==> src/rtl/ecc_pkg.sv <==
// Shared types and helpers for the Hsiao SEC-DED pipeline.
package ecc_pkg;

  typedef enum logic {
    ECC_OP_ENCODE = 1'b0,
    ECC_OP_DECODE = 1'b1
  } ecc_op_e;

  // Widest check field any supported configuration needs.
  localparam int ECC_MAX_WIDTH = 8;

  // Number of check bits that pairs with a given data width.
  function automatic int eccWidthFor(input int dataWidth);
    return (dataWidth <= 32) ? 7 : 8;
  endfunction

  function automatic int popCount(input int value, input int nBits);
    int ones;
    ones = 0;
    for (int b = 0; b < nBits; b++) begin
      ones += (value >> b) & 1;
    end
    return ones;
  endfunction

  // Hsiao data column: weight-3 codes in ascending order, then weight-5 codes.
  function automatic logic [ECC_MAX_WIDTH-1:0] hColumn(input int index, input int eccWidth);
    logic [ECC_MAX_WIDTH-1:0] result;
    int found;
    result = '0;
    found  = 0;
    for (int w = 3; w <= 5; w += 2) begin
      for (int v = 1; v < (1 << eccWidth); v++) begin
        if (popCount(v, eccWidth) == w) begin
          if (found == index) begin
            result = v[ECC_MAX_WIDTH-1:0];
          end
          found++;
        end
      end
    end
    return result;
  endfunction

endpackage

==> src/rtl/ecc_secded_core.sv <==
// Combinational Hsiao check-bit generator and single-error corrector.
// The generator and the corrector are independent paths so the pipeline can
// use the generator on the incoming word while correcting the staged word.
module ecc_secded_core
  import ecc_pkg::*;
#(
  parameter int DATA_WIDTH = 64,
  parameter int ECC_WIDTH  = 8
) (
  input  logic [DATA_WIDTH-1:0] genData_i,
  output logic [ECC_WIDTH-1:0]  genEcc_o,
  input  logic [DATA_WIDTH-1:0] fixData_i,
  input  logic [ECC_WIDTH-1:0]  fixSyndrome_i,
  output logic [DATA_WIDTH-1:0] fixData_o,
  output logic                  fixSbe_o,
  output logic                  fixUe_o
);

  logic [ECC_WIDTH-1:0] hCol [DATA_WIDTH];
  logic                 colHit;

  for (genvar i = 0; i < DATA_WIDTH; i++) begin : g_col
    localparam logic [ECC_MAX_WIDTH-1:0] COL = hColumn(i, ECC_WIDTH);
    assign hCol[i] = COL[ECC_WIDTH-1:0];
  end

  // Check bits: XOR of the H columns of every set data bit.
  always_comb begin
    genEcc_o = '0;
    for (int i = 0; i < DATA_WIDTH; i++) begin
      if (genData_i[i]) begin
        genEcc_o = genEcc_o ^ hCol[i];
      end
    end
  end

  // Classify the syndrome and flip the data bit whose column it matches.
  always_comb begin
    fixData_o = fixData_i;
    fixSbe_o  = 1'b0;
    fixUe_o   = 1'b0;
    colHit    = 1'b0;
    for (int i = 0; i < DATA_WIDTH; i++) begin
      if (fixSyndrome_i == hCol[i]) begin
        fixData_o[i] = ~fixData_i[i];
        colHit       = 1'b1;
      end
    end
    if (fixSyndrome_i != '0) begin
      if (colHit || $onehot(fixSyndrome_i)) begin
        fixSbe_o = 1'b1;
      end else begin
        fixUe_o = 1'b1;
      end
    end
  end

endmodule

==> src/rtl/ecc_secded_pipe.sv <==
// Two-stage SEC-DED encode/decode pipeline with valid/ready handshakes,
// saturating error counters and a first-uncorrectable-error log.
module ecc_secded_pipe
  import ecc_pkg::*;
#(
  parameter int DATA_WIDTH = 64,
  parameter int ECC_WIDTH  = 8,
  parameter int TAG_WIDTH  = 8,
  parameter int CNT_WIDTH  = 16
) (
  input  logic                            clk,
  input  logic                            rst_n,
  input  logic                            in_valid,
  output logic                            in_ready,
  input  logic                            in_op,
  input  logic [DATA_WIDTH-1:0]           in_data,
  input  logic [ECC_WIDTH-1:0]            in_ecc,
  input  logic [TAG_WIDTH-1:0]            in_tag,
  input  logic [ECC_WIDTH+DATA_WIDTH-1:0] inj_mask,
  output logic                            out_valid,
  input  logic                            out_ready,
  output logic [DATA_WIDTH-1:0]           out_data,
  output logic [ECC_WIDTH-1:0]            out_ecc,
  output logic [ECC_WIDTH-1:0]            out_syndrome,
  output logic                            out_sbe,
  output logic                            out_ue,
  output logic [TAG_WIDTH-1:0]            out_tag,
  input  logic                            cnt_clr,
  output logic [CNT_WIDTH-1:0]            sbe_cnt,
  output logic [CNT_WIDTH-1:0]            ue_cnt,
  output logic                            log_valid,
  output logic [ECC_WIDTH-1:0]            log_syndrome,
  output logic [TAG_WIDTH-1:0]            log_tag
);

  if (!((DATA_WIDTH == 32 || DATA_WIDTH == 64) && ECC_WIDTH == eccWidthFor(DATA_WIDTH))) begin : g_bad_params
    $error("ecc_secded_pipe: DATA_WIDTH must be 32 (ECC_WIDTH 7) or 64 (ECC_WIDTH 8)");
  end

  ecc_op_e                 inOp;
  logic [ECC_WIDTH-1:0]    genEcc;
  logic [DATA_WIDTH-1:0]   fixData;
  logic                    fixSbe;
  logic                    fixUe;

  logic                    s1Valid_q;
  ecc_op_e                 s1Op_q;
  logic [DATA_WIDTH-1:0]   s1Data_q, s1Data_d;
  logic [ECC_WIDTH-1:0]    s1Ecc_q, s1Ecc_d;
  logic [ECC_WIDTH-1:0]    s1Syn_q, s1Syn_d;
  logic [TAG_WIDTH-1:0]    s1Tag_q;

  logic                    outValid_q;
  logic [DATA_WIDTH-1:0]   outData_q, outData_d;
  logic [ECC_WIDTH-1:0]    outEcc_q;
  logic [ECC_WIDTH-1:0]    outSyn_q;
  logic                    outSbe_q, outSbe_d;
  logic                    outUe_q, outUe_d;
  logic [TAG_WIDTH-1:0]    outTag_q;

  logic [CNT_WIDTH-1:0]    sbeCnt_q;
  logic [CNT_WIDTH-1:0]    ueCnt_q;
  logic                    logValid_q;
  logic [ECC_WIDTH-1:0]    logSyn_q;
  logic [TAG_WIDTH-1:0]    logTag_q;

  logic                    s2Open;
  logic                    outFire;

  assign inOp    = ecc_op_e'(in_op);
  assign s2Open  = !outValid_q || out_ready;
  assign in_ready = !s1Valid_q || s2Open;
  assign outFire = outValid_q && out_ready;

  ecc_secded_core #(
    .DATA_WIDTH (DATA_WIDTH),
    .ECC_WIDTH  (ECC_WIDTH)
  ) u_core (
    .genData_i     (in_data),
    .genEcc_o      (genEcc),
    .fixData_i     (s1Data_q),
    .fixSyndrome_i (s1Syn_q),
    .fixData_o     (fixData),
    .fixSbe_o      (fixSbe),
    .fixUe_o       (fixUe)
  );

  // Stage-1 payload: injected codeword for ENCODE, stored ecc plus syndrome for DECODE.
  always_comb begin
    s1Data_d = in_data;
    s1Ecc_d  = in_ecc;
    s1Syn_d  = genEcc ^ in_ecc;
    if (inOp == ECC_OP_ENCODE) begin
      s1Data_d = in_data ^ inj_mask[DATA_WIDTH-1:0];
      s1Ecc_d  = genEcc ^ inj_mask[DATA_WIDTH +: ECC_WIDTH];
      s1Syn_d  = '0;
    end
  end

  // Stage-1 register: loads whenever it is empty or draining into stage 2.
  always_ff @(posedge clk or negedge rst_n) begin
    if (!rst_n) begin
      s1Valid_q <= 1'b0;
      s1Op_q    <= ECC_OP_ENCODE;
      s1Data_q  <= '0;
      s1Ecc_q   <= '0;
      s1Syn_q   <= '0;
      s1Tag_q   <= '0;
    end else if (in_ready) begin
      s1Valid_q <= in_valid;
      if (in_valid) begin
        s1Op_q   <= inOp;
        s1Data_q <= s1Data_d;
        s1Ecc_q  <= s1Ecc_d;
        s1Syn_q  <= s1Syn_d;
        s1Tag_q  <= in_tag;
      end
    end
  end

  // Stage-2 result: corrected data and flags for DECODE, pass-through for ENCODE.
  always_comb begin
    outData_d = s1Data_q;
    outSbe_d  = 1'b0;
    outUe_d   = 1'b0;
    if (s1Op_q == ECC_OP_DECODE) begin
      outData_d = fixData;
      outSbe_d  = fixSbe;
      outUe_d   = fixUe;
    end
  end

  // Stage-2 register: holds its result until the consumer takes it.
  always_ff @(posedge clk or negedge rst_n) begin
    if (!rst_n) begin
      outValid_q <= 1'b0;
      outData_q  <= '0;
      outEcc_q   <= '0;
      outSyn_q   <= '0;
      outSbe_q   <= 1'b0;
      outUe_q    <= 1'b0;
      outTag_q   <= '0;
    end else if (s2Open) begin
      outValid_q <= s1Valid_q;
      if (s1Valid_q) begin
        outData_q <= outData_d;
        outEcc_q  <= s1Ecc_q;
        outSyn_q  <= s1Syn_q;
        outSbe_q  <= outSbe_d;
        outUe_q   <= outUe_d;
        outTag_q  <= s1Tag_q;
      end
    end
  end

  // Saturating event counters; a clear beats a coincident event.
  always_ff @(posedge clk or negedge rst_n) begin
    if (!rst_n) begin
      sbeCnt_q <= '0;
      ueCnt_q  <= '0;
    end else if (cnt_clr) begin
      sbeCnt_q <= '0;
      ueCnt_q  <= '0;
    end else begin
      if (outFire && outSbe_q && (sbeCnt_q != '1)) begin
        sbeCnt_q <= sbeCnt_q + 1'b1;
      end
      if (outFire && outUe_q && (ueCnt_q != '1)) begin
        ueCnt_q <= ueCnt_q + 1'b1;
      end
    end
  end

  // Capture only the first uncorrectable error until the next clear.
  always_ff @(posedge clk or negedge rst_n) begin
    if (!rst_n) begin
      logValid_q <= 1'b0;
      logSyn_q   <= '0;
      logTag_q   <= '0;
    end else if (cnt_clr) begin
      logValid_q <= 1'b0;
      logSyn_q   <= '0;
      logTag_q   <= '0;
    end else if (outFire && outUe_q && !logValid_q) begin
      logValid_q <= 1'b1;
      logSyn_q   <= outSyn_q;
      logTag_q   <= outTag_q;
    end
  end

  assign out_valid    = outValid_q;
  assign out_data     = outData_q;
  assign out_ecc      = outEcc_q;
  assign out_syndrome = outSyn_q;
  assign out_sbe      = outSbe_q;
  assign out_ue       = outUe_q;
  assign out_tag      = outTag_q;
  assign sbe_cnt      = sbeCnt_q;
  assign ue_cnt       = ueCnt_q;
  assign log_valid    = logValid_q;
  assign log_syndrome = logSyn_q;
  assign log_tag      = logTag_q;

endmodule

==> config.mk <==
export PLATFORM = asap7
export DESIGN_NAME = ecc_secded_pipe
export DESIGN_NICKNAME = d
export VERILOG_FILES = /design/src/rtl/ecc_pkg.sv /design/src/rtl/ecc_secded_core.sv /design/src/rtl/ecc_secded_pipe.sv
export SDC_FILE = /design/constraint.sdc
export NUM_CORES = 1
export LEC_CHECK = 0
export BUFFER_PORTS_ARGS = -buffer_cell BUFx2_ASAP7_75t_R
export CAP_MARGIN = 20
export CORE_AREA = 1 1 27.8 28
export CORNER = TC
export DETAILED_ROUTE_END_ITERATION = 7
export DIE_AREA = 0 0 28.8 29
export GPL_TIMING_DRIVEN = 0
export PLACE_DENSITY = 0.48
export RECOVER_POWER = 50
export SYNTH_ARGS = -nofsm -noshare
export SYNTH_HDL_FRONTEND = slang
export SYNTH_SLANG_ARGS = --single-unit
==> constraint.sdc <==
# times in ps, capacitances in fF
create_clock -name clk -period 910 [get_ports clk]
set_input_delay 45.5 -clock clk [delete_from_list [all_inputs] [get_ports clk]]
set_output_delay 45.5 -clock clk [all_outputs]
set_load 5 [all_outputs]
**Word level (Yosys, flattened, before mapping)**

Cells that the tools add are included.

- Flip-flop bits (word level): 230
- Latch bits: 0
- RAM bits: 0
- Memory bits (read-only): 0
- Bits of input ports: 158
- Output and inout bits: 141
- Logic and storage cells: 454
- Memories kept: 0

- Add/sub/neg operators: 9
- Multipliers: 0
- Div/mod/pow operators: 0
- $lt $le $gt $ge: 0
- Eq/ne operators: 67
- Shift-type cells: 0
- Multiplexer cells: 212
- Bitwise logic cells: 130
- Reduce and logical (&&, ||, !) cells: 18

Operator list:

| kind | number |
|---|---|
| 8-bit two-way mux | 27 |
| 8-bit equality test (second input constant) | 21 |
| 3-bit NOT | 55 |
| 8-bit by 7-bit equality test with 1-bit output (second input constant) | 17 |
| 1-bit two-way mux | 136 |
| 64-bit two-way mux | 2 |
| 8-bit by 6-bit equality test with 1-bit output (second input constant) | 15 |
| 7-bit two-way mux | 17 |
| 6-bit two-way mux | 15 |
| 16-bit two-way mux | 4 |
| 1-bit NOT | 64 |
| 64-bit bitwise XOR | 1 |
| 8-bit by 5-bit equality test with 1-bit output (second input constant) | 7 |
| 5-bit NOT | 8 |
| 5-bit two-way mux | 7 |
| 16-bit by 1-bit adder with 16-bit output (second input constant) | 2 |
| 16-bit != test (second input constant) | 2 |
| 8-bit by 4-bit equality test with 1-bit output (second input constant) | 3 |
| 8-bit bitwise XOR | 2 |
| 4-bit adder | 3 |
| 4-bit two-way mux | 3 |
| 1-bit by 1-bit adder with 2-bit output | 4 |
| 8-bit by 3-bit equality test with 1-bit output (second input constant) | 1 |
| 8-bit nonzero test | 1 |
| 7 further kinds | 19 |

**Depth between registers and ports, before layout**

Gate-level depths: netlist of the first run.

- Depth after elaboration: 129
- Gate-level depth with buffers: 9
- Mapped depth without buffers: 8

**Modules after synthesis**

A second synthesis of the first run with hierarchy kept.

- Cell total of the unflattened synthesis: 1,703
- Area total of the unflattened synthesis: 233.834 µm²

Modules (own cells, without submodules):

| module | instances | cells an instance | area each (µm²) | seq. area each (µm²) |
|---|---|---|---|---|
| ecc_secded_pipe | 1 | 1,312 | 182.950 | 87.188 |
| ecc_secded_core | 1 | 391 | 50.884 | 0.000 |

**Worst setup path before layout of the first run**

OpenSTA, ideal clock, no wires.

- Path type: register -> register
- From: register ueCnt_q[0], in the netlist ue_cnt[0]
- To: register ueCnt_q[15], in the netlist ue_cnt[15]
- Library setup time: 20.1 ps
- Arrival time: 343.4 ps
- Data required time: 889.9 ps
- Setup slack: 546.6 ps
- Cell stages (with the launch flop): 9
- Buffers on the path: 0
- Period minus slack after synthesis: 363.4 ps
- Cells stage by stage: DFFASRHQNx1 -> OR3x1 -> OR3x1 -> OR2x2 -> OR5x1 -> OR3x1 -> OR2x2 -> OA21x2 -> NOR2x2

- Longest elaborated chain between the ends: 3
- Elaborated cells between the ends (all ways): 6
- Classes of those cells: 1 x add/sub; 1 x eq/ne; 2 x mux; 2 x reduce/logical

RTL lines:

| item | line | text |
|---|---|---|
| start, declared | ecc_secded_pipe.sv:62 | `logic [CNT_WIDTH-1:0] ueCnt_q;` |
| start signal, assigned | ecc_secded_pipe.sv:169 | `ueCnt_q <= ueCnt_q + 1'b1;` |
| 16-bit by 1-bit adder with 16-bit output / 16-bit != test (equally long branches) | ecc_secded_pipe.sv:169, ecc_secded_pipe.sv:168 |  |
| 16-bit two-way mux / 1-bit logical AND (equally long branches) | ecc_secded_pipe.sv:168 | `if (outFire && outUe_q && (ueCnt_q != '1)) begin` |
| 16-bit two-way mux / 2-bit nonzero test (equally long branches) | n/a |  |

Parallel ways exist; a longest one is shown, timed or not. The select of a mux whose other input is x is not followed.
A chain may end at the register's enable or synchronous reset.

**Final worst setup path of the first run**

Same ends and word-level chain as after synthesis.

==> results of run 1 <==
## kinds of logic (layout without fill, tap and decap cells)
group,after synthesis,after routing,share of synthesized area [%]
AO/OA/AOI/OAI,254,254,12.2
XOR/XNOR,277,277,20.8
buffers and inverters,241,596,6.01
flip-flops,230,230,40.9
other,1,230,0.0205
AND/OR/NAND/NOR,476,476,20.0
## sequential cells by signal, summed over array words and instances (netlist names), 8 cells and up
register	flops
out_ecc	8
out_syndrome	8
ue_cnt	16
s1Syn_q	8
s1Tag_q	8
s1Data_q	64
s1Ecc_q	8
out_data	64
log_syndrome	8
out_tag	8
log_tag	8
sbe_cnt	16
## per-layer routing
layer / share of wire (%) / wire (um) / global-route usage [%] / up-vias
M4: 8.4 / 524 / 2.76 / 140
M5: 2.7 / 167 / 1.50 / 0
M6: 0 / 0 / 0 / 0
M7: 0 / 0 / 0 / -
M3: 48 / 3000 / 17.9 / 776
M1: - / - / - / 5619
M2: 41 / 2520 / 20.4 / 8681
## final timing paths
path                                      start  depth (start not counted)               to
worst max-delay path                  ue_cnt[0]                          8       ue_cnt[15]
max in group asynchronous                 rst_n                          4     s1Data_q[16]
min in group asynchronous                 rst_n                          4       log_tag[7]
worst max register to register        ue_cnt[0]                          8       ue_cnt[15]
worst min register to register  log_syndrome[1]                          1  log_syndrome[1]
worst min-delay path                    cnt_clr                          4        ue_cnt[5]
## layout by cell type, fill, tap and decap left out, types with 7 or more instances in the layout
cell	netlist	layout
AOI21x1	7	7
OR5x1	13	13
OA21x2	96	96
TIEHIx1	1	230
XOR2x2	42	42
XNOR2x2	234	234
INVx1	163	163
OR3x1	92	92
BUFx16f	0	14
AO21x1	90	90
OR2x2	18	18
BUFx2	78	405
OAI21x1	43	43
DFFASRHQNx1	230	230
NOR2x1	41	41
OR4x1	16	16
AND3x1	47	47
AND2x2	65	65
NAND2x1	175	175
## cell usage after synthesis, types with 42 or more instances
library cell | n | area (sq um)
OAI21x1 | 43 | 5.02
OR3x1 | 92 | 8.05
INVx1 | 163 | 7.13
NAND2x1 | 175 | 15.3
BUFx2 | 78 | 5.69
XNOR2x2 | 234 | 37.5
DFFASRHQNx1 | 230 | 87.2
XOR2x2 | 42 | 6.74
AND3x1 | 47 | 4.11
AO21x1 | 90 | 7.87
AND2x2 | 65 | 5.69
OA21x2 | 96 | 9.80
## layout make-up
cell class / count / area [sq um]
buffer: 78 / 5.69
clock buffer: 24 / 6.39
clock inverter: 4 / 0.598
fill: 3645 / 453
inverter: 163 / 7.13
multi-input combinational: 1007 / 113
sequential: 230 / 87.2
tap: 248 / 7.23
tie: 230 / 10.1
timing repair buffer: 327 / 23.8
## worst register-to-register path, stage delays in order (launching register included)
cell and delay, ps:
DFFASRHQNx1 72, OR3x1 46, OR3x1 40, OR2x2 32, OR5x1 62, OR3x1 42
OR2x2 32, OA21x2 29, NOR2x2 9
## power by group
part | internal (mW) | switching, mW | leakage, nW
Combinational | 0.281 | 0.312 | 127
Sequential | 0.332 | 0.0384 | 39.9
Clock | 0.149 | 0.115 | 10.4
Total | 0.762 | 0.465 | 178
## per-stage QoR
stage	hold WS (ps)	power (mW)	std cells	setup WS, ps
final	9.48	1.23	2311	527
after global routing	5.55	1.27	2311	517
after CTS	3.89	1.24	2311	525
after detailed placement	56.9	0.971	2255	528
after global placement	56.7	0.969	2253	396
after floorplan	24.3	0.832	1708	547
## what timing repair did
action,4_1_cts,5_1_grt
hold endpoints to repair,82,0
setup buffers,0,0
hold buffers,28,0
==> impl_metrics.csv, run 1 <==
group,metric,value,unit
status,status,"finished with violations",
status,violations,"slew limit",
detailed_routing,drt-initial-drc-count,339,
floorplan,dieWidth,28.8,um
grt,grt_pass1_wl,8810,um
setup_path,slowest_delay,72,ps
placed_design,hpwl,5100,um
setup_path,required,977,ps
setup_path,crit_chain,"OR3x1, OR3x1, OR2x2, OR5x1, OR3x1, OR2x2, OA21x2, NOR2x2",
power,ir_drop,0.00234,V
logic_synthesis,synth_cells,1479,
power,powerDensity,4700,nW/um^2
clock_network,clock_latency,88,ps
placed_design,placed_area,253,sq um
logic_synthesis,avgSynthCellArea,0.144,sq um
logic_synthesis,yosys_warnings,1,
timing,fin_skew,9.21,ps
timing,finalCriticalPeriod,383,ps
floorplan,dieArea,835,sq um
cells_and_area,diodes,0,
detailed_routing,drc,0,
cells_and_area,syn_to_final_growth,22.5,%
timing,setup_viol,0,
logic_synthesis,synth.distinct_cells,31,
clock_network,cts.sinks,230,
power,power.leakage,178,nW
worst_hold_path,hp-class,"in2reg",
setup_path,path_buf_inv,0,
setup_path,r2r_slack,527,ps
clock_network,htreeDepth,1,
grt,grt_usage,8.73,%
timing,period_share,42.1,%
detailed_routing,ant_nets,0,
clock_network,cts_root_buf,"BUFx8",
setup_path,critical_path.top_delay_family,"simple AND/OR/NAND/NOR gates",
clock_network,clk_path_buf_depth,3,
setup_path,critPathMostFrequentCell,"OR3x1",
setup_path,critPathMaxFanout,4,
grt,grt_max_degree,89,
detailed_routing,route.vias.total,15200,
timing,tightest_slew,437,ps
cells_and_area,finish.utilization,36.6,%
timing,slew_viol_final,165,
cells_and_area,postLayoutCellArea,261,sq um
logic_synthesis,ys.flop_type,"DFFASRHQNx1",
timing,max_freq,2.61,GHz
setup_path,crit_type,"reg2reg",
detailed_routing,dr.pass1.iters,4,
floorplan,core,714,sq um
logic_synthesis,synthesis.area,213,sq um
grt,grt_pass1_vias,13700,
detailed_routing,viasPerCell,6.58,
setup_path,arrival,450,ps
setup_path,critPathLaunchType,"flop",
timing,rsz0062_at_grt,"false",
setup_path,end_kind,"flop",
logic_synthesis,synth-seq-area-share,40.9,%
cells_and_area,nNetsFinal,2211,
floorplan,start_util,29.8,%
logic_synthesis,async_reset_ff_share,100,%
flow_run,max_cap_violations,0,
placed_design,io_buffers,297,
timing,fin_setup_tns,0,ps
placed_design,globalplace.congestion,0.574,
timing,slew-limit-headroom,-36.7,%
floorplan,num_rows,99,
floorplan,die_y,29,um
clock_network,path_clk_slew,15,ps
clock_network,cts_tree,"built",
clock_network,cts-buffers-inserted,16,
detailed_routing,wl,6210,um
detailed_routing,post_drt_wl_per_cell,2.68,um
grt,globalRouteOverflowTotal,0,
cells_and_area,drive_gt1_share,43.7,%
setup_path,crit_slowest_cell,"DFFASRHQNx1",
timing,hold_viol_final,0,
logic_synthesis,ys_ff_latch,230,
floorplan,io_pins,299,
No activity file was read; power rests on OpenSTA's default activity.
==> inputs of run 2 (changes only) <==
--- a/config.mk
+++ b/config.mk
@@ -12,7 +12,7 @@
 export DETAILED_ROUTE_END_ITERATION = 7
 export DIE_AREA = 0 0 28.8 29
 export GPL_TIMING_DRIVEN = 0
-export PLACE_DENSITY = 0.48
+export PLACE_DENSITY = 0.49
 export RECOVER_POWER = 50
 export SYNTH_ARGS = -nofsm -noshare
 export SYNTH_HDL_FRONTEND = slang
==> constraint.sdc (replaced) <==
# times in ps, capacitances in fF
create_clock -name clk -period 320 [get_ports clk]
set_input_delay 16 -clock clk [delete_from_list [all_inputs] [get_ports clk]]
set_output_delay 16 -clock clk [all_outputs]
set_load 5 [all_outputs]
==> run 2 against run 1 <==
  * The flow finishes with violations (slew limit, setup timing)
  * Hold slack got worse by 5.7 ps
  * Maximum frequency up 14%
  * Power rose to 2.9 times the previous value
  * Clock power increased to 2.8 times the previous value
  * Global-route usage is 0.16 points higher
  * Sequential power increased to 2.8 times the previous value
  * Register-to-register slack got worse by 540 ps
  * Largest cell class unchanged
  * First-iteration DRC count is 24% lower
  * Setup slack got worse by 540 ps
  * Combinational power rose to 3.1 times the previous value
  * Utilization increased by 3.1 points
==> impl_metrics.csv, run 2 (same netlist as run 1, synthesis figures left out) <==
group,metric,value,unit
status,status,"finished with violations",
status,violations,"slew limit, setup timing",
power,combPwrFrac,50.4,%
grt,grt_usage,8.89,%
power,seqPwrFrac,29.3,%
timing,max_freq,2.99,GHz
clock_network,htreeDepth,1,
setup_path,slowest_delay,63,ps
setup_path,critPathMaxFanout,3,
timing,slew-limit-headroom,-49.5,%
cells_and_area,nNetsFinal,2498,
cells_and_area,final_cells,2598,
floorplan,dieArea,835,sq um
worst_hold_path,hold-path-cell-count,6,
grt,grt_pass1_wl,9130,um
setup_path,timing.rr.start,"ue_cnt[2]",
worst_hold_path,min-delay-start,"in_valid",
timing,period_share,105,%
floorplan,die_y,29,um
setup_path,critPathLaunchType,"flop",
timing,fin_ws,-14.5,ps
detailed_routing,drc,0,
clock_network,clk_path_buf_depth,3,
placed_design,globalplace.congestion,0.569,
power,switchingPower,1.35,mW
placed_design,place_ws,-62.9,ps
detailed_routing,route.vias.total,16200,
setup_path,crit_type,"reg2reg",
timing,slew_viol_final,233,
cells_and_area,layout_commonest_cell,"BUFx2",
clock_network,path_clk_slew,16,ps
worst_hold_path,hp-class,"in2reg",
grt,globalRouteOverflowTotal,0,
grt,grt_max_degree,86,
clock_network,cts_root_buf,"BUFx8",
timing,hold_ws,3.76,ps
detailed_routing,drt-initial-drc-count,259,
power,p_int,2.24,mW
clock_network,cts-buffers-inserted,16,
cells_and_area,postLayoutCellArea,283,sq um
setup_path,required,386,ps
power,clock_power_share,20.3,%
timing,fin_skew,9.06,ps
timing,tightest_slew,478,ps
cells_and_area,final_cell_mix,"649 x BUFx2, 234 x XNOR2x2, 230 x DFFASRHQNx1, 230 x TIEHIx1, 167 x NAND2x1",
timing,setup_viol,5,
placed_design,hpwl,5050,um
placed_design,io_buffers,297,
detailed_routing,post_drt_wl_per_cell,2.41,um
placed_design,placedCellCount,2255,
detailed_routing,ant_nets,0,
setup_path,end_kind,"flop",
clock_network,cts.sinks,230,
power,swShare,37.6,%
power,ir_drop,0.00538,V
floorplan,start_util,29.8,%
timing,finalCriticalPeriod,335,ps
detailed_routing,dr.pass1.iters,4,
clock_network,clock_latency,87,ps
setup_path,critPathMostFrequentCell,"OR3x1",
cells_and_area,syn_to_final_growth,32.9,%
flow_run,max_cap_violations,0,
worst_hold_path,holdPathEnd,"s1Valid_q",
placed_design,placed_area,253,sq um
detailed_routing,viasPerCell,6.24,
power,p_total,3.58,mW
setup_path,rr_worst_depth,8,
floorplan,num_rows,99,
cells_and_area,n_fill_cell,3753,
grt,grt_pass1_vias,15100,
floorplan,core,714,sq um
power,power.leakage,203,nW
setup_path,crit_chain,"OR3x1, OR3x1, OR2x2, OR5x1, OR3x1, OR2x2, OA21x2, NOR2x2",
cells_and_area,diodes,0,
setup_path,reg2reg_to,"ue_cnt[15]",
cells_and_area,drive_gt1_share,51.3,%
clock_network,cts_tree,"built",
timing,rsz0062_at_grt,"true",
setup_path,r2r_slack,-15,ps
floorplan,io_pins,299,
setup_path,crit_slowest_cell,"DFFASRHQNx1",
timing,hold_viol_final,0,
detailed_routing,wl,6250,um
floorplan,dieWidth,28.8,um
power,powerDensity,12700,nW/um^2
setup_path,arrival,401,ps
==> run 2: layout make-up <==
class	count	area, sq um	share of cell area, %
tap	248	7.23	2.55
timing repair buffer	615	45.4	16.0
sequential	230	87.2	30.8
multi-input combinational	1007	114	40.2
inverter	163	7.26	2.56
tie	230	10.1	3.55
clock inverter	4	0.365	0.129
buffer	77	5.89	2.08
clock buffer	24	6.12	2.16
==> run 2: metrics by stage <==
stage	TNS (ps)	utilization [%]
after floorplan	-110	-
after detailed placement	-2157	35.4
after global routing	-98.3	39.7
final	-39.9	39.7
after global placement	-32758	35.3
after CTS	-76.1	39.5
==> run 2: worst max-delay path: cells and delay by family (launching register included) <==
kind | cells | cell delay [ps]
simple gates | 7 | 221
flops | 1 | 63
compound gates | 1 | 29
==> run 2: power groups by stage <==
stage / registers (mW) / clock network (mW) / logic [mW]
detailed placement: 1.07 / 0 / 1.69
finish: 1.05 / 0.728 / 1.81
global route: 1.06 / 0.767 / 1.89
global placement: 1.07 / 0 / 1.68
floorplan: 1.05 / 0 / 1.32
CTS: 1.05 / 0.740 / 1.81
==> run 2: worst max-delay path by stage <==
| stage | endpoint | startpoint | cells past startpoint |
|---|---|---|---|
| floorplan | ue_cnt[15] | ue_cnt[0] | 8 |
| global placement | log_tag[7] | rst_n | 1 |
| detailed placement | ue_cnt[15] | ue_cnt[0] | 8 |
| CTS | ue_cnt[15] | ue_cnt[0] | 8 |
| global route | ue_cnt[15] | ue_cnt[2] | 8 |
| finish | ue_cnt[15] | ue_cnt[2] | 8 |
==> run 2: metal layers <==
layer	vias up	routed length, um	global-route usage [%]
M1	6192	-	-
M2	9101	2570	20.7
M3	776	3030	18.4
M4	150	495	2.72
M5	2	154	1.41
M6	0	0	0
M7	-	0	0
==> run 2: what timing repair did <==
item                                    in CTS  in global routing
endpoints found under the setup margin      87                 51
hold buffers                               275                  9
pin swaps                                   10                 13
hold endpoints to repair                   184                  9
setup buffers                               25                  7
==> inputs of run 3 (changes only) <==
--- a/config.mk
+++ b/config.mk
@@ -14,6 +14,7 @@
 export GPL_TIMING_DRIVEN = 0
 export PLACE_DENSITY = 0.49
 export RECOVER_POWER = 50
+export REMOVE_ABC_BUFFERS = 1
 export SYNTH_ARGS = -nofsm -noshare
 export SYNTH_HDL_FRONTEND = slang
 export SYNTH_SLANG_ARGS = --single-unit
==> constraint.sdc (replaced) <==
# times in ps, capacitances in fF
create_clock -name clk -period 320 [get_ports clk]
set_input_delay 48 -clock clk [delete_from_list [all_inputs] [get_ports clk]]
set_output_delay 48 -clock clk [all_outputs]
set_load 5 [all_outputs]
==> run 3 against run 2 <==
  * Sequential share of layout area grew 1.9 points
  * The flow finishes with violations (setup timing)
  * Clock power rose by 1%
  * Critical path depth did not move
  * Non-clock buffer count down 283
  * Largest cell class unchanged
  * Via count is 5.9% lower
  * Maximum frequency rose by 0.23%
  * Sequential power hardly changed
  * First-iteration DRC count decreased by 1.2%
  * Clock skew is 1.4 ps lower
  * Design area is 5.9% lower
  * Routed wire length decreased by 2.8%
  * Register-to-register slack about the same
==> impl_metrics.csv, run 3 (same netlist as run 1, synthesis figures left out) <==
group,metric,value,unit
status,status,"finished with violations",
status,violations,"setup timing",
timing,setup_viol,6,
setup_path,timing.rr.start,"ue_cnt[2]",
power,power.leakage,190,nW
grt,grt_pass1_vias,13900,
worst_hold_path,hold-path-cell-count,4,
worst_hold_path,holdPathEnd,"s1Ecc_q[0]",
grt,grt_pass1_wl,8760,um
detailed_routing,wl,6080,um
floorplan,core,714,sq um
setup_path,critPathLaunchType,"flop",
setup_path,critPathMaxFanout,3,
clock_network,path_clk_slew,15,ps
grt,grt_usage,8.59,%
detailed_routing,drt-initial-drc-count,256,
timing,max_freq,3.00,GHz
worst_hold_path,hp-class,"in2reg",
cells_and_area,final_cell_mix,"326 x BUFx2, 234 x XNOR2x2, 230 x DFFASRHQNx1, 230 x TIEHIx1, 168 x NAND2x1",
setup_path,end_kind,"flop",
power,ir_drop,0.00472,V
detailed_routing,drt-m2-wl,2450,um
grt,globalRouteOverflowTotal,0,
grt,grt_max_degree,82,
floorplan,start_util,29.8,%
detailed_routing,ant_nets,0,
detailed_routing,wl_m4,582,um
detailed_routing,route.vias.total,15300,
detailed_routing,post_drt_wl_per_cell,2.63,um
timing,slew-limit-headroom,7.47,%
clock_network,clk_path_buf_depth,3,
detailed_routing,viasPerCell,6.60,
clock_network,cts_root_buf,"BUFx8",
timing,period_share,104,%
floorplan,io_pins,299,
clock_network,cts-buffers-inserted,17,
power,p_total,3.53,mW
timing,rsz0062_at_grt,"true",
floorplan,num_rows,99,
placed_design,globalplace.congestion,0.552,
timing,finalCriticalPeriod,334,ps
detailed_routing,wl_m3,2810,um
cells_and_area,diodes,0,
floorplan,dieArea,835,sq um
detailed_routing,drc,0,
floorplan,die_y,29,um
placed_design,io_buffers,298,
setup_path,reg2reg_to,"ue_cnt[15]",
timing,tightest_slew,296,ps
clock_network,cts.sinks,230,
timing,hold_viol_final,0,
setup_path,rr_worst_depth,8,
clock_network,cts_tree,"built",
setup_path,crit_type,"reg2reg",
worst_hold_path,min-delay-start,"in_ecc[0]",
cells_and_area,layout_commonest_cell,"BUFx2",
placed_design,hpwl,4650,um
setup_path,arrival,402,ps
clock_network,htreeDepth,1,
floorplan,dieWidth,28.8,um
timing,fin_skew,7.68,ps
clock_network,clock_latency,86,ps
placed_design,placed_area,252,sq um
cells_and_area,syn_to_final_growth,25.1,%
cells_and_area,postLayoutCellArea,267,sq um
power,powerDensity,13200,nW/um^2
timing,fin_ws,-13.8,ps
timing,slew_viol_final,0,
cells_and_area,drive_gt1_share,44.7,%
flow_run,max_cap_violations,0,
cells_and_area,nNetsFinal,2216,
setup_path,required,389,ps
detailed_routing,dr.pass1.iters,5,
setup_path,r2r_slack,-14,ps
placed_design,place_ws,-151,ps
run 3: changes by cell type in the layout (fill, tap and decap cells not counted), moves of 2 or more:
| cell | before | now |
|---|---|---|
| OR3x1 | 90 | 87 |
| BUFx10 | 3 | 11 |
| BUFx2 | 649 | 326 |
| INVx4 | 0 | 3 |
| BUFx6f | 3 | 14 |
| BUFx3 | 40 | 54 |
| INVx2 | 3 | 5 |
| INVx3 | 5 | 2 |
| BUFx24 | 0 | 2 |
| BUFx12f | 0 | 3 |
| OR3x2 | 2 | 5 |
run 3: power by group:
group | leakage [nW] | internal (mW) | switching, mW
Sequential | 39.9 | 0.944 | 0.105
Combinational | 140 | 0.855 | 0.886
Clock | 9.93 | 0.395 | 0.344
Total | 190 | 2.19 | 1.33
run 3: timing repair:
item | in CTS | in global routing
hold buffers | 23 | 1
endpoints found under the setup margin | 195 | 56
hold endpoints to repair | 92 | 1
setup buffers | 45 | 22
pin swaps | 15 | 18
run 3: layer usage:
metal | GRT usage [%] | share of wire [%] | up-vias
M7 | 0 | 0 | -
M6 | 0 | 0 | 0
M5 | 2.04 | 3.8 | 2
M4 | 3.05 | 9.6 | 170
M3 | 16.7 | 46 | 812
M2 | 20.3 | 40 | 8660
M1 | - | - | 5628
run 3: area by class of cell:
| class | count | area, sq um |
|---|---|---|
| clock buffer | 21 | 5.80 |
| clock inverter | 7 | 1.11 |
| fill | 3571 | 448 |
| inverter | 163 | 7.20 |
| multi-input combinational | 1007 | 114 |
| sequential | 230 | 87.2 |
| tap | 248 | 7.23 |
| tie | 230 | 10.1 |
| timing repair buffer | 409 | 34.2 |
run 3: through the flow:
step,hold WS [ps],std cells,TNS [ps],utilization [%]
CTS,0.609,2292,-170,37.1
floorplan,26.8,1630,-49532,-
global route,2.16,2315,-112,37.3
finish,6.08,2315,-49.4,37.3
detailed placement,56.8,2198,-12672,35.2
global placement,56.6,2176,-117072,34.5
run 3: worst max-delay path by stage:
stage	start	to	cells after the start
after floorplan	s1Valid_q	s1Syn_q[1]	4
after CTS	ue_cnt[2]	ue_cnt[15]	8
final	ue_cnt[2]	ue_cnt[15]	8
after detailed placement	s1Valid_q	s1Data_q[37]	9
after global routing	ue_cnt[2]	ue_cnt[15]	8
after global placement	s1Valid_q	s1Ecc_q[1]	5
run 3: worst max-delay path: stages (launching register included):
cell,delay [ps]
DFFASRHQNx1,66
OR3x1,39
OR3x1,33
OR2x2,26
OR5x1,49
OR3x1,34
OR2x2,30
OA21x2,29
NOR2x2,9
